--- src/rtl/alu_ctrl_pkg.sv ---
`default_nettype none
// ============================================================================
//  Module      : alu_ctrl_pkg
//  Description : Shared ALU select codes, alu_op / funct encodings and the
//                multiply/divide sequencer state type.
//  Revision    : 1.0  initial release
// ============================================================================
package alu_ctrl_pkg;

    // ALU select codes driven on alu_signal
    localparam logic [3:0] ALU_AND = 4'b0000;
    localparam logic [3:0] ALU_OR  = 4'b0001;
    localparam logic [3:0] ALU_ADD = 4'b0010;
    localparam logic [3:0] ALU_SUB = 4'b0110;
    localparam logic [3:0] ALU_SLT = 4'b0111;
    localparam logic [3:0] ALU_NOR = 4'b1100;
    localparam logic [3:0] ALU_NOP = 4'b1111;

    // alu_op encodings from the main decoder
    localparam logic [1:0] ALUOP_MEM   = 2'b00;
    localparam logic [1:0] ALUOP_BEQ   = 2'b01;
    localparam logic [1:0] ALUOP_RTYPE = 2'b10;

    // R-type funct codes
    localparam logic [5:0] FN_ADD   = 6'b100000;
    localparam logic [5:0] FN_SUB   = 6'b100010;
    localparam logic [5:0] FN_AND   = 6'b100100;
    localparam logic [5:0] FN_OR    = 6'b100101;
    localparam logic [5:0] FN_NOR   = 6'b100111;
    localparam logic [5:0] FN_SLT   = 6'b101010;
    localparam logic [5:0] FN_MULT  = 6'b011000;
    localparam logic [5:0] FN_MULTU = 6'b011001;
    localparam logic [5:0] FN_DIV   = 6'b011010;
    localparam logic [5:0] FN_DIVU  = 6'b011011;
    localparam logic [5:0] FN_MFHI  = 6'b010000;
    localparam logic [5:0] FN_MFLO  = 6'b010010;

    // Multiply/divide sequencer states
    typedef enum logic [1:0] {
        ST_IDLE = 2'd0,
        ST_MUL  = 2'd1,
        ST_DIV  = 2'd2,
        ST_FIX  = 2'd3
    } md_state_t;

    // True for the four functs that start an iterative operation
    function automatic logic is_md_start(input logic [5:0] fn);
        return (fn == FN_MULT) || (fn == FN_MULTU) || (fn == FN_DIV) || (fn == FN_DIVU);
    endfunction

endpackage
`default_nettype wire

--- src/rtl/muldiv_iter.sv ---
`default_nettype none
// ============================================================================
//  Module      : muldiv_iter
//  Description : Iterative shift-add multiplier / restoring divider working on
//                operand magnitudes, with a final sign correction. Sequenced
//                by the owning FSM through load_i / step_i.
//  Revision    : 1.0  initial release
// ============================================================================
module muldiv_iter
    import alu_ctrl_pkg::*;
#(
    parameter int WIDTH = 32
) (
    input  logic             clk,
    input  logic             reset,
    input  logic             load_i,
    input  logic             step_i,
    input  logic             div_i,
    input  logic             signed_i,
    input  logic [WIDTH-1:0] op_a_i,
    input  logic [WIDTH-1:0] op_b_i,
    output logic             last_o,
    output logic [WIDTH-1:0] hi_o,
    output logic [WIDTH-1:0] lo_o
);

    localparam int CNT_W = $clog2(WIDTH + 1);

    // acc_q: multiply -> {partial product, remaining multiplier bits}
    //        divide   -> {partial remainder, dividend/quotient shift reg}
    logic [2*WIDTH-1:0] acc_q, acc_d;
    logic [WIDTH-1:0]   opnd_q;       // multiplicand or divisor magnitude
    logic [CNT_W-1:0]   cnt_q;
    logic               div_q;
    logic               neg_lo_q;     // product / quotient must be negated
    logic               neg_hi_q;     // remainder must be negated

    logic               a_neg, b_neg;
    logic [WIDTH-1:0]   mag_a, mag_b;
    logic [WIDTH:0]     mul_sum;
    logic [WIDTH:0]     div_shift;
    logic [WIDTH-1:0]   div_diff;
    logic [2*WIDTH-1:0] prod_fix;

    // Operand magnitudes; unsigned ops pass raw values through
    always_comb begin
        a_neg = signed_i & op_a_i[WIDTH-1];
        b_neg = signed_i & op_b_i[WIDTH-1];
        mag_a = a_neg ? (WIDTH'(0) - op_a_i) : op_a_i;
        mag_b = b_neg ? (WIDTH'(0) - op_b_i) : op_b_i;
    end

    // One iteration of either algorithm
    always_comb begin
        mul_sum   = {1'b0, acc_q[2*WIDTH-1:WIDTH]} + (acc_q[0] ? {1'b0, opnd_q} : '0);
        div_shift = {acc_q[2*WIDTH-1:WIDTH], acc_q[WIDTH-1]};
        // Only used when div_shift >= divisor, so the result fits in WIDTH bits
        div_diff  = div_shift[WIDTH-1:0] - opnd_q;
        if (div_q) begin
            if (div_shift >= {1'b0, opnd_q})
                acc_d = {div_diff, acc_q[WIDTH-2:0], 1'b1};
            else
                acc_d = {div_shift[WIDTH-1:0], acc_q[WIDTH-2:0], 1'b0};
        end else begin
            acc_d = {mul_sum, acc_q[WIDTH-1:1]};
        end
    end

    // Iteration registers: load on accept, advance one bit per step
    always_ff @(posedge clk) begin
        if (reset) begin
            acc_q    <= '0;
            opnd_q   <= '0;
            cnt_q    <= '0;
            div_q    <= 1'b0;
            neg_lo_q <= 1'b0;
            neg_hi_q <= 1'b0;
        end else if (load_i) begin
            cnt_q    <= '0;
            div_q    <= div_i;
            neg_lo_q <= a_neg ^ b_neg;
            neg_hi_q <= a_neg;
            if (div_i) begin
                acc_q  <= {{WIDTH{1'b0}}, mag_a};
                opnd_q <= mag_b;
            end else begin
                acc_q  <= {{WIDTH{1'b0}}, mag_b};
                opnd_q <= mag_a;
            end
        end else if (step_i) begin
            acc_q <= acc_d;
            cnt_q <= cnt_q + 1'b1;
        end
    end

    // Sign correction; MIN_INT / -1 wraps naturally through two's complement
    always_comb begin
        last_o   = (cnt_q == CNT_W'(WIDTH - 1));
        prod_fix = neg_lo_q ? ((2*WIDTH)'(0) - acc_q) : acc_q;
        if (div_q) begin
            lo_o = neg_lo_q ? (WIDTH'(0) - acc_q[WIDTH-1:0]) : acc_q[WIDTH-1:0];
            hi_o = neg_hi_q ? (WIDTH'(0) - acc_q[2*WIDTH-1:WIDTH]) : acc_q[2*WIDTH-1:WIDTH];
        end else begin
            lo_o = prod_fix[WIDTH-1:0];
            hi_o = prod_fix[2*WIDTH-1:WIDTH];
        end
    end

endmodule
`default_nettype wire

--- src/rtl/alu_control_md.sv ---
`default_nettype none
// ============================================================================
//  Module      : alu_control_md
//  Description : ALU control decode plus iterative MULT/MULTU/DIV/DIVU unit
//                with HI/LO registers and pipeline busy/stall handshaking.
//  Revision    : 1.0  initial release
// ============================================================================
module alu_control_md
    import alu_ctrl_pkg::*;
#(
    parameter int WIDTH  = 32,
    parameter int CTRL_W = 4
) (
    input  logic              clk,
    input  logic              reset,
    input  logic              valid,
    input  logic [1:0]        alu_op,
    input  logic [5:0]        func_code,
    input  logic [WIDTH-1:0]  op_a,
    input  logic [WIDTH-1:0]  op_b,
    output logic [CTRL_W-1:0] alu_signal,
    output logic              illegal,
    output logic              busy,
    output logic              stall,
    output logic              done,
    output logic              div_zero,
    output logic [WIDTH-1:0]  hi,
    output logic [WIDTH-1:0]  lo
);

    md_state_t        state_q, state_d;
    logic [WIDTH-1:0] hi_q, lo_q;
    logic             done_q, div_zero_q;

    logic [3:0]       sel;
    logic             is_md, is_mf, fn_div, fn_signed;
    logic             accept, zero_div;
    logic             load, step, last;
    logic [WIDTH-1:0] res_hi, res_lo;

    // Funct/alu_op decode; anything unrecognised falls to NOP + illegal
    always_comb begin
        sel       = ALU_NOP;
        illegal   = 1'b1;
        is_md     = is_md_start(func_code);
        is_mf     = (func_code == FN_MFHI) || (func_code == FN_MFLO);
        fn_div    = (func_code == FN_DIV) || (func_code == FN_DIVU);
        fn_signed = (func_code == FN_MULT) || (func_code == FN_DIV);
        case (alu_op)
            ALUOP_MEM: begin sel = ALU_ADD; illegal = 1'b0; end
            ALUOP_BEQ: begin sel = ALU_SUB; illegal = 1'b0; end
            ALUOP_RTYPE: begin
                illegal = 1'b0;
                case (func_code)
                    FN_ADD:  sel = ALU_ADD;
                    FN_SUB:  sel = ALU_SUB;
                    FN_AND:  sel = ALU_AND;
                    FN_OR:   sel = ALU_OR;
                    FN_NOR:  sel = ALU_NOR;
                    FN_SLT:  sel = ALU_SLT;
                    default: begin
                        sel     = ALU_NOP;
                        illegal = !(is_md || is_mf);
                    end
                endcase
            end
            default: begin sel = ALU_NOP; illegal = 1'b1; end
        endcase
        alu_signal = CTRL_W'(sel);
    end

    // Sequencer next state; a zero divisor completes without leaving IDLE
    always_comb begin
        state_d  = state_q;
        load     = 1'b0;
        step     = 1'b0;
        accept   = valid && (alu_op == ALUOP_RTYPE) && is_md && (state_q == ST_IDLE);
        zero_div = accept && fn_div && (op_b == '0);
        case (state_q)
            ST_IDLE: begin
                if (accept && !zero_div) begin
                    load    = 1'b1;
                    state_d = fn_div ? ST_DIV : ST_MUL;
                end
            end
            ST_MUL, ST_DIV: begin
                step = 1'b1;
                if (last) state_d = ST_FIX;
            end
            ST_FIX:  state_d = ST_IDLE;
            default: state_d = ST_IDLE;
        endcase
        busy  = (state_q != ST_IDLE);
        stall = valid && (alu_op == ALUOP_RTYPE) && (is_md || is_mf) &&
                (busy || (state_q == ST_FIX));
    end

    // State, HI/LO and completion pulses; reset discards any in-flight op
    always_ff @(posedge clk) begin
        if (reset) begin
            state_q    <= ST_IDLE;
            hi_q       <= '0;
            lo_q       <= '0;
            done_q     <= 1'b0;
            div_zero_q <= 1'b0;
        end else begin
            state_q    <= state_d;
            done_q     <= (state_q == ST_FIX) || zero_div;
            div_zero_q <= zero_div;
            if (state_q == ST_FIX) begin
                hi_q <= res_hi;
                lo_q <= res_lo;
            end
        end
    end

    muldiv_iter #(
        .WIDTH (WIDTH)
    ) u_muldiv_iter (
        .clk      (clk),
        .reset    (reset),
        .load_i   (load),
        .step_i   (step),
        .div_i    (fn_div),
        .signed_i (fn_signed),
        .op_a_i   (op_a),
        .op_b_i   (op_b),
        .last_o   (last),
        .hi_o     (res_hi),
        .lo_o     (res_lo)
    );

    assign hi       = hi_q;
    assign lo       = lo_q;
    assign done     = done_q;
    assign div_zero = div_zero_q;

endmodule
`default_nettype wire
--- config.mk ---
export PLATFORM = ihp-sg13g2
export DESIGN_NAME = alu_control_md
export DESIGN_NICKNAME = d
export VERILOG_FILES = /design/src/rtl/alu_ctrl_pkg.sv /design/src/rtl/muldiv_iter.sv /design/src/rtl/alu_control_md.sv
export SDC_FILE = /design/constraint.sdc
export NUM_CORES = 1
export LEC_CHECK = 0
export ABC_AREA = 1
export BUFFER_PORTS_ARGS = -buffer_cell sg13g2_buf_2
export CORE_MARGIN = 24
export CORE_UTILIZATION = 45
export DETAILED_ROUTE_END_ITERATION = 10
export SYNTH_ARGS = -nofsm -noshare
export SYNTH_HDL_FRONTEND = slang
export SYNTH_SLANG_ARGS = --single-unit
export TNS_END_PERCENT = 20
--- constraint.sdc ---
create_clock -name clk -period 3.8 [get_ports clk]
set_clock_uncertainty 0.15 [all_clocks]
set_input_delay 0.19 -clock clk [delete_from_list [all_inputs] [get_ports clk]]
set_output_delay 0.19 -clock clk [all_outputs]
set_load 0.02 [all_outputs]
==> results of run 1 <==
-- timing repair --
item                       CTS  global route
setup buffers                0            44
gates resized for setup      1            55
setup endpoints to repair    6           110
pin swaps                    0            29
hold endpoints to repair    32             0
hold buffers                38             0
gates cloned                 0             0
-- kinds of logic after synthesis --
group	after synthesis	share of synthesized area, %
DFF	173	31.73
other	1	0.02718
and+or+nand+nor	893	27.62
AOI/OAI and AO/OA	531	19.28
buffers and inverters	392	13.07
xor gates and xnor gates	152	8.262
-- report_power, final --
part	internal [W]	switching (W)
logic	0.000486	0.000787
registers	0.00270	0.0000857
clock network	0.00126	0.000648
total	0.00445	0.00152
-- registers in the layout, indices dropped and copies added, names as in the netlist --
name	flops
div_zero	1
done	1
hi	32
lo	32
state_q	2
u_muldiv_iter.acc_q	64
u_muldiv_iter.cnt_q	6
u_muldiv_iter.div_q	1
u_muldiv_iter.neg_hi_q	1
u_muldiv_iter.neg_lo_q	1
u_muldiv_iter.opnd_q	32
-- synthesized netlist by cell type, types with 14 or more instances --
| library cell | number | area, um2 |
|---|---|---|
| a21o_1 | 15 | 190.5 |
| nand2_1 | 378 | 2743 |
| inv_1 | 190 | 1034 |
| nor2_1 | 183 | 1328 |
| nand2_2 | 17 | 185.1 |
| o21ai_1 | 193 | 1751 |
| nor3_1 | 45 | 408.2 |
| inv_4 | 14 | 152.4 |
| a21oi_1 | 200 | 1814 |
| buf_8 | 43 | 1014 |
| dfrbpq_1 | 173 | 8475 |
| xor2_1 | 28 | 406.4 |
| buf_4 | 14 | 203.2 |
| buf_1 | 94 | 682.2 |
| nor2b_1 | 29 | 263.1 |
| nor2_2 | 38 | 413.7 |
| nand3_1 | 90 | 816.5 |
| xnor2_1 | 124 | 1800 |
| inv_2 | 21 | 152.4 |
| a22oi_1 | 107 | 1161 |
| nand2b_1 | 42 | 381.0 |
-- worst max-delay path, delay by kind of cell --
kind	cells	cell delay, ns
AND/OR/NAND/NOR	27	2.44
buffers and inverters	12	1.08
-- layout make-up --
cell class                 count  area [um2]  area share (%)
clock buffer                  49        1504           4.818
clock inverter                13       70.76          0.2266
inverter                     227        1397           4.475
multi-input combinational   1576       14800           47.40
sequential                   173        8479           27.16
tie                          173        1256           4.021
timing repair buffer         391        3716           11.90
-- worst min-delay path by stage --
stage                                              startpoint                              endpoint  slack, ns  depth (start not counted)
after floorplan           u_muldiv_iter.neg_hi_q$_SDFFE_PP0P_   u_muldiv_iter.neg_hi_q$_SDFFE_PP0P_       0.12                          2
after global placement                    hi[23]$_SDFFE_PP0P_                   hi[23]$_SDFFE_PP0P_       0.15                          2
after detailed placement                  hi[26]$_SDFFE_PP0P_                   hi[26]$_SDFFE_PP0P_       0.15                          2
after CTS                                             op_b[6]  u_muldiv_iter.opnd_q[6]$_SDFFE_PP0P_    0.00009                          5
after global routing                                  op_b[4]  u_muldiv_iter.opnd_q[4]$_SDFFE_PP0P_      0.009                          4
final                                                 op_b[4]  u_muldiv_iter.opnd_q[4]$_SDFFE_PP0P_       0.02                          4
-- routing by layer --
layer	global-route usage (%)	vias to the layer above
Metal5	0	-
Metal4	0.4588	2
Metal3	16.95	564
Metal2	23.88	6965
Metal1	-	7865
-- metrics by stage --
step | util [%] | hold slack (ns) | setup slack, ns | TNS [ns] | cells
floorplan | - | 0.1174 | 0.6628 | 0 | 2314
detailed placement | 49.19 | 0.1493 | -0.006820 | -0.006820 | 2460
global placement | 49.19 | 0.1478 | 0.09477 | 0 | 2460
CTS | 52.99 | 0.00008948 | 0.008346 | 0 | 2560
finish | 53.87 | 0.01934 | 0.1813 | 0 | 2602
global route | 53.87 | 0.009059 | -0.08452 | -1.487 | 2602
==> metrics.txt, run 1 <==
fillers=about 3400; antenna violations before repair=0; Core ar.=0.05795 mm2; P&R area growth vs syn=16.89%; Die Ht=~290 um; failing checks=fanout limit; GRT Total Usage=10.15%; Top Layer Used=Metal5; Yosys reg bits=between 150 and 200; Cell Rows=63; clock latency on the worst-skew pair=between 0.3 and 0.4 ns; largest net degree at the start of global routing=17; sequential area share after synthesis=between 30% and 40%; DR iter-0 viols=1020; Final Cycle Share=95.23%; TritonCTS buffer count=49; Final Wtd Congestion=0.5679; most frequent cells in the layout=370 x nand2_1, 202 x inv_1, 197 x a21oi_1; outcome=finished, violations left; Worst Path Max Fanout=5; Worst EP required=a little under 4 ns; vias in the first global route=~15000; Metal3 wire length=around 31000 um; WS Path Type=in2reg; final slew viol count=0; max-cap violations=0; buffers added on ports=roughly 150; gr ovfl total=0; vias=between 15000 and 20000; vias per std cell=5.917; commonest non-fill, non-tap cell in the layout=nand2_1; CTS Sinks=about 170; WL/cell=between 20 and 30 um; r2r endpoint=u_muldiv_iter.acc_q[53]$_SDFFE_PP0P_; synth unique cells=38; RSZ-0062 raised after global routing=yes; Critical Path AT=between 3 and 4 ns; fraction of layout cells with a size suffix above 1=13.80%; nets@finish=2666; number of synthesis warnings=1; Metal4 wire len=between 3000 and 4000 um; most used cell, CP=nor2_2; Initial Util=between 40 and 50%; CTS tree=built; io pins=approximately 150; Max-slew headroom=roughly four fifths; Power Dens Cells=191.2 mW/mm2; max-fanout violation count=1; Syn Inst Count=2142; Final Critical Period=between 3 and 4 ns; Remaining DRCs=0; die area=approximately 0.085 mm2; Hold/Removal Path Class=in2reg; die span in x=291.6 um; first-pass detailed-route iteration total=5; worst reg2reg startpoint=u_muldiv_iter.acc_q[32]$_SDFFE_PP0P_; WL final=a little under 70000 um; syn avg cell area=between 10 and 15 um2; type of origin of the critical path=input port; FF-to-FF path depth=38; synthesized cell area=0.02671 mm2; Slowest-stage cell, CP=dlygate4sd3_1; f_max=roughly 280 MHz; Worst Setup End Kind=flop; ys flop type=dfrbpq_1; clock buffer depth=3; Root Driver=buf_8; CTS HTree Levels=5; tap cells=0; R2R setup slack=0.22 ns; Final Total Pwr=0.005969 W; Antenna Nets Post-Route=0; # setup viols final=0; Lkg Pwr=about 1800 nW; Final Hold Vio Count=0; crit path to=div_zero$_SDFF_PP0_; Peak VDD IR=~5.6 mV; post-route cell area=0.03122 mm2; Max stage delay on crit path=~0.38 ns; antenna fix cells=0; worst slew pin tran=around 0.48 ns; placed wire-length estimate=~55000 um; Worst Setup SP=op_b[0]; first-pass GRT wire length=around 100000 um; Area after DPL=0.02851 mm2; Metal2 wire length=roughly 33000 um; clock-pin slew on the worst setup and hold paths=about 0.030 ns
No activity file was read; power rests on OpenSTA's default activity.
==> run 2, diff against run 1 <==
ABC_AREA = not set   (was 1)
==> run 2 against run 1 <==
Effect of this change: the run still ends with fanout limit unresolved; sequential power shrank 11%; worst hold slack improved by 0.010 ns; final cell count increased by 6.6%; critical path type is now reg2reg.
==> metrics.txt, run 2 <==
GRT Total Usage=10.93% (+0.79 points); Syn Inst Count=2453 (+15%); Power Dens Cells=139.5 mW/mm2 (-27%); sequential area share after synthesis=28.14% (-3.6 points); hold slack=0.02983 ns (+0.01048 ns); outcome=finished, violations left; placed wire-length estimate=65040 um (+18%); Antenna Nets Post-Route=0 (unchanged); failing checks=fanout limit; FF-to-FF path depth=14 (-63%); first-pass GRT wire length=120300 um (+19%); f_max=310.4 MHz (+12%); gr ovfl total=0 (unchanged); Simple-Gate Fraction of Synth Area=27.31% (-0.31 points); Root Driver=buf_8; clock latency on the worst-skew pair=0.39 ns (about the same); P&R area growth vs syn=11.81%; hold path depth=4 (unchanged); fraction of layout cells with a size suffix above 1=7.714% (-6.1 points); max-cap violations=0 (unchanged); Core ar.=0.06552 mm2 (+13%); hold endpoint=u_muldiv_iter.opnd_q[9]$_SDFFE_PP0P_; combinational family with the most area after synthesis=simple AND/OR/NAND/NOR gates; antenna violations before repair=0 (unchanged); leading area contributor after synthesis=dfrbpq_1; ranking of synthesized cells by area=dfrbpq_1 28%, xnor2_1 8.5%, o21ai_1 7.7%; number of synthesis warnings=1 (unchanged); max-fanout violation count=1 (unchanged); Remaining DRCs=0 (unchanged); first-pass detailed-route iteration total=5 (unchanged); Critical Path AT=3.31 ns (-0.40 ns); clock buffer depth=3 (unchanged); DR iter-0 viols=1287 (+26%); antenna fix cells=0 (unchanged); fillers=3953 (+15%); RSZ-0062 raised after global routing=no; type of origin of the critical path=flop; r2r endpoint=hi[20]$_SDFFE_PP0P_; Yosys reg bits=173 (unchanged); largest net degree at the start of global routing=17 (unchanged); buffers added on ports=147 (unchanged); syn avg cell area=12.28 um2 (-1.5%); Hold Path Origin=op_a[9]; Final Wtd Congestion=0.5517 (-2.9%); final setup TNS=0 ns (unchanged); vias=17636 (+15%); worst slew pin tran=0.5598 ns (+0.07789 ns); CTS tree=built; post-synthesis mux area share=2.590% (+2.6 points); WL/cell=28.72 um (+11%); count leader, synth=nand2_1; final slew viol count=0 (unchanged); Die Ht=306.7 um (+5.2%); CTS HTree Levels=5 (unchanged); Metal3 wire length=35730 um (+15%); Worst Path Max Fanout=7 (+2); most frequent cells in the layout=285 x nand2_1, 257 x o21ai_1, 245 x nor2_1; XOR/XNOR Fraction of Synth Area=11.08% (+2.8 points); Worst Setup End Kind=flop; WL final=79670 um (+18%); Metal4 wire len=5536 um (+40%); synthesized cell area=0.03012 mm2 (+13%); Lkg Pwr=2128 nW (+17%); io pins=148 (unchanged); most flop-heavy register=u_muldiv_iter.acc_q; complex-gate fraction of the synthesized area=20.28% (+1.0 points); Max-slew headroom=77.68% (-3.1 points); Post-synth top cells=285 x nand2_1, 257 x o21ai_1, 245 x nor2_1, 243 x buf_1, 200 x a21oi_1; Final Critical Period=3.222 ns (-0.3968 ns); Metal2 wire length=38380 um (+18%); Initial Util=45.98% (-0.11 points); # setup viols final=0 (unchanged); TritonCTS buffer count=49 (unchanged); die area=0.09409 mm2 (+11%); vias per std cell=6.358 (+7.4%); synth unique cells=36 (-5.3%); WS Path Type=reg2reg; max FFs per register=64 (unchanged); Yosys top cell area share=28.14% (-3.6 points); die span in x=306.7 um (+5.2%); Final Cycle Share=84.79% (-10 points); Peak VDD IR=5.651 mV (+0.19%); Cell Rows=67 (+6.3%); Hold/Removal Path Class=in2reg; Final Hold Vio Count=0 (unchanged); commonest non-fill, non-tap cell in the layout=nand2_1; CTS Sinks=173 (unchanged); worst reg2reg startpoint=u_muldiv_iter.acc_q[1]$_SDFFE_PP0P_; R2R setup slack=0.58 ns (+0.36 ns); tap cells=0 (unchanged); vias in the first global route=17141 (+16%); clock-pin slew on the worst setup and hold paths=0.03 ns (about the same); ys flop type=dfrbpq_1; nets@finish=2838 (+6.5%); CTS resizes=0 (-1); Worst EP required=3.89 ns (about the same)
==> run 2: cells by family after synthesis <==
| kind of cell | count (synthesis) |
|---|---|
| muxes | 43 |
| AOI/OAI and AO/OA | 617 |
| other | 1 |
| buffers and inverters | 426 |
| and+or+nand+nor | 963 |
| xor gates and xnor gates | 230 |
| DFF | 173 |
==> run 2: final cells by class <==
class | instances | area [um2] | share of cell area (%)
multi-input cells | 1853 | 18460 | 54.80
flip-flops and latches | 173 | 8475 | 25.16
repair buffers | 393 | 3266 | 9.697
clock inverters | 13 | 70.76 | 0.2101
clock buffers | 49 | 1504 | 4.466
inverters | 120 | 653.2 | 1.939
tie cells | 173 | 1256 | 3.728
==> run 2: report_power, final <==
part           total (W)  switching (W)  internal, W
Clock            0.00194       0.000674      0.00126
Combinational   0.000286       0.000181     0.000106
Sequential       0.00247     0.00000395      0.00247
Total            0.00470       0.000859      0.00384
==> run 2: repair_timing <==
| action | in CTS | in global routing |
|---|---|---|
| setup endpoints to repair | 0 | 0 |
| hold buffers | 15 | 0 |
| endpoints found under the hold margin | 10 | 0 |
| setup buffers | 0 | 0 |
==> run 2: stage by stage <==
stage | util, % | area (um2) | std cells | power (W) | setup WS [ns]
2_1_floorplan | - | 31370 | 2625 | 0.002679 | 1.090
3_3_place_gp | 48.63 | 31860 | 2697 | 0.002763 | 0.5911
6_report | 51.40 | 33680 | 2774 | 0.004697 | 0.5781
3_5_place_dp | 48.63 | 31860 | 2697 | 0.002767 | 0.5541
5_1_grt | 51.40 | 33680 | 2774 | 0.004833 | 0.3486
4_1_cts | 51.40 | 33680 | 2774 | 0.004707 | 0.5720
==> run 2: worst max-delay path, stage by stage, from the launching register on <==
cell	delay, ns
dfrbpq_1	0.25
or4_1	0.30
or4_1	0.22
nor4_2	0.16
nand4_1	0.26
nor4_2	0.21
and4_1	0.24
nand4_1	0.21
nand2b_2	0.24
nand2_2	0.11
nand3_1	0.19
nor2_1	0.23
a21oi_1	0.13
xnor2_1	0.11
o21ai_1	0.08
==> run 2: worst max-delay path by stage <==
stage	end	slack (ns)	start
final	hi[20]$_SDFFE_PP0P_	0.58	u_muldiv_iter.acc_q[1]$_SDFFE_PP0P_
after global placement	u_muldiv_iter.acc_q[57]$_SDFFE_PP0P_	0.59	op_b[0]
after floorplan	u_muldiv_iter.cnt_q[0]$_SDFFE_PP0P_	1.09	op_b[0]
after CTS	hi[20]$_SDFFE_PP0P_	0.57	u_muldiv_iter.acc_q[1]$_SDFFE_PP0P_
after detailed placement	u_muldiv_iter.acc_q[57]$_SDFFE_PP0P_	0.55	op_b[0]
after global routing	hi[20]$_SDFFE_PP0P_	0.35	u_muldiv_iter.acc_q[1]$_SDFFE_PP0P_
==> run 2: routing by layer <==
metal | global-route usage (%) | share of wire, %
Metal2 | 26.31 | 48
Metal4 | 0.7313 | 6.9
Metal3 | 17.62 | 45
Metal5 | 0 | 0.038
==> run 3, diff against run 2 <==
ABC_AREA = 1   (was not set)
PLACE_DENSITY = 0.66   (was not set)
clock period = 2.6 ns   (was 3.8 ns; I/O delays follow)
==> run 3 against run 2 <==
Effect of this change: the run ends with fanout limit, setup timing unresolved; first-iteration DRC count down 6.5%; design area up 6.9%; register-to-register slack worse by 1.7 ns; sequential cell count unchanged; non-clock buffer count up 514; sequential share of layout area down 1.6 points; global-route usage up 0.72 points; via count up 0.29%; worst hold slack worse by 0.0026 ns; sequential power up 64%; final cell count up 12%; worst setup slack worse by 1.7 ns.
==> metrics.txt, run 3 (synthesis gave the netlist of run 1 again) <==
DR iter-0 viols=1203 (-6.5%); Max-slew headroom=84.84% (+7.2 points); fillers=3161 (-20%); Final Non-Filler Cells=3118 (+12%); Area after DPL=0.03151 mm2 (-1.1%); largest net degree at the start of global routing=17 (unchanged); type of origin of the critical path=flop; worst slew pin tran=0.3802 ns (-0.1796 ns); Cell Rows=63 (-6.0%); Hold/Removal Path Class=in2reg; Metal2 wire length=37160 um (-3.2%); outcome=finished, violations left; Antenna Nets Post-Route=0 (unchanged); failing checks=fanout limit, setup timing; clock buffer depth=3 (unchanged); most flop-heavy register=u_muldiv_iter.acc_q; Metal3 wire length=33430 um (-6.4%); CTS tree=built; tap cells=0 (unchanged); buffers added on ports=147 (unchanged); max-fanout violation count=1 (unchanged); Root Driver=buf_8; antenna fix cells=0 (unchanged); vias in the first global route=17131 (-0.058%); Critical Path AT=3.80 ns (+0.49 ns); fraction of layout cells with a size suffix above 1=16.81% (+9.1 points); most frequent cells in the layout=611 x buf_1, 325 x nand2_1, 198 x buf_2; vias per std cell=5.673 (-11%); f_max=270.3 MHz (-13%); Worst EP required=2.70 ns (-1.19 ns); Place WS=-1.049 ns (-1.603 ns); Peak VDD IR=6.061 mV (+7.2%); P&R area growth vs syn=34.83%; Slowest-stage cell, CP=dfrbpq_2; Initial Util=46.09% (+0.11 points); max FFs per register=64 (unchanged); Final Cycle Share=142.3% (+57 points); WL final=76390 um (-4.1%); io pins=148 (unchanged); Max stage delay on crit path=0.19 ns (-0.11 ns); TritonCTS buffer count=49 (unchanged); placed wire-length estimate=58490 um (-10%); post-route cell area=0.03601 mm2 (+6.9%); nets@finish=3182 (+12%); Final Hold Vio Count=0 (unchanged); max-cap violations=0 (unchanged); WL/cell=24.50 um (-15%); first-pass detailed-route iteration total=5 (unchanged); WS Path Type=reg2reg; first-pass GRT wire length=116100 um (-3.5%); CTS HTree Levels=5 (unchanged); Lkg Pwr=1583 nW (-26%); Die Ht=291.6 um (-4.9%); final worst slack=-1.099 ns (-1.678 ns); Worst Setup End Kind=flop; Power Dens Cells=267.3 mW/mm2 (+92%); clock latency on the worst-skew pair=0.39 ns (about the same); Final Critical Period=3.699 ns (+0.4775 ns); Metal4 wire len=5783 um (+4.5%); most used cell, CP=nand2_2; RSZ-0062 raised after global routing=yes; vias=17688 (+0.29%); commonest non-fill, non-tap cell in the layout=buf_1; die span in x=291.6 um (-4.9%); GRT Total Usage=11.65% (+0.72 points); # setup viols final=149 (+149); antenna violations before repair=0 (unchanged); final slew viol count=0 (unchanged); Core ar.=0.05795 mm2 (-12%); Core Util, Final=62.14% (+11 points); DP Cell Count=2834 (+5.1%); Worst Path Max Fanout=5 (-2); final setup TNS=-104.51 ns (-104.51 ns); clock-pin slew on the worst setup and hold paths=0.04 ns (about the same); gr ovfl total=0 (unchanged); CTS Sinks=173 (unchanged); Final Wtd Congestion=0.5651 (+2.4%); die area=0.08505 mm2 (-9.6%); Remaining DRCs=0 (unchanged)
-- run 3: through the flow --
step | total power (W) | hold slack, ns
floorplan | 0.005455 | 0.08380
global placement | 0.006109 | 0.1468
detailed placement | 0.006164 | 0.1514
CTS | 0.009366 | 0.0008611
global route | 0.009983 | 0.01982
finish | 0.009628 | 0.02718
-- run 3: final timing paths --
kind | start | to | slack (ns) | depth (start not counted)
setup / recovery | u_muldiv_iter.acc_q[33]$_SDFFE_PP0P_ | u_muldiv_iter.acc_q[53]$_SDFFE_PP0P_ | -1.10 | 40
hold reg to reg | hi[28]$_SDFFE_PP0P_ | hi[28]$_SDFFE_PP0P_ | 0.16 | 2
hold / removal | op_b[2] | u_muldiv_iter.opnd_q[2]$_SDFFE_PP0P_ | 0.03 | 6
setup reg to reg | u_muldiv_iter.acc_q[33]$_SDFFE_PP0P_ | u_muldiv_iter.acc_q[53]$_SDFFE_PP0P_ | -1.10 | 40
-- run 3: layout make-up --
cell class / instances / area [um2] / area share [%]
clock buffer: 49 / 1504 / 4.177
sequential: 173 / 8488 / 23.57
tie: 173 / 1256 / 3.486
clock inverter: 13 / 70.76 / 0.1965
timing repair buffer: 907 / 8094 / 22.47
inverter: 227 / 1428 / 3.965
multi-input combinational: 1576 / 15170 / 42.13
-- run 3: report_power, final --
group,switching (W),internal [W],total (W)
Sequential,0.000101,0.00395,0.00405
Clock,0.000967,0.00184,0.00281
Combinational,0.00154,0.00123,0.00277
Total,0.00260,0.00702,0.00963
-- run 3: layer usage --
layer | part of all wire [%] | track usage (%) | up-vias
Metal1 | - | - | 8892
Metal2 | 49 | 28.59 | 7982
Metal3 | 44 | 18.29 | 812
Metal4 | 7.6 | 0.8521 | 2
Metal5 | 0.016 | 0 | -
-- run 3: worst max-delay path: cells and delay by family, from the launching register on --
| family | cells | cell delay (ns) |
|---|---|---|
| compound gates | 1 | 0.11 |
| xor+xnor | 1 | 0.10 |
| buf+inv | 6 | 0.57 |
| flops | 1 | 0.19 |
| simple gates | 32 | 2.47 |
-- run 3: timing repair --
item                       in CTS  in global routing
pin swaps                      10                 61
hold buffers                   47                  0
setup buffers                 192                 31
gates resized for setup        36                149
hold endpoints to repair       37                  0
setup endpoints to repair     147                151
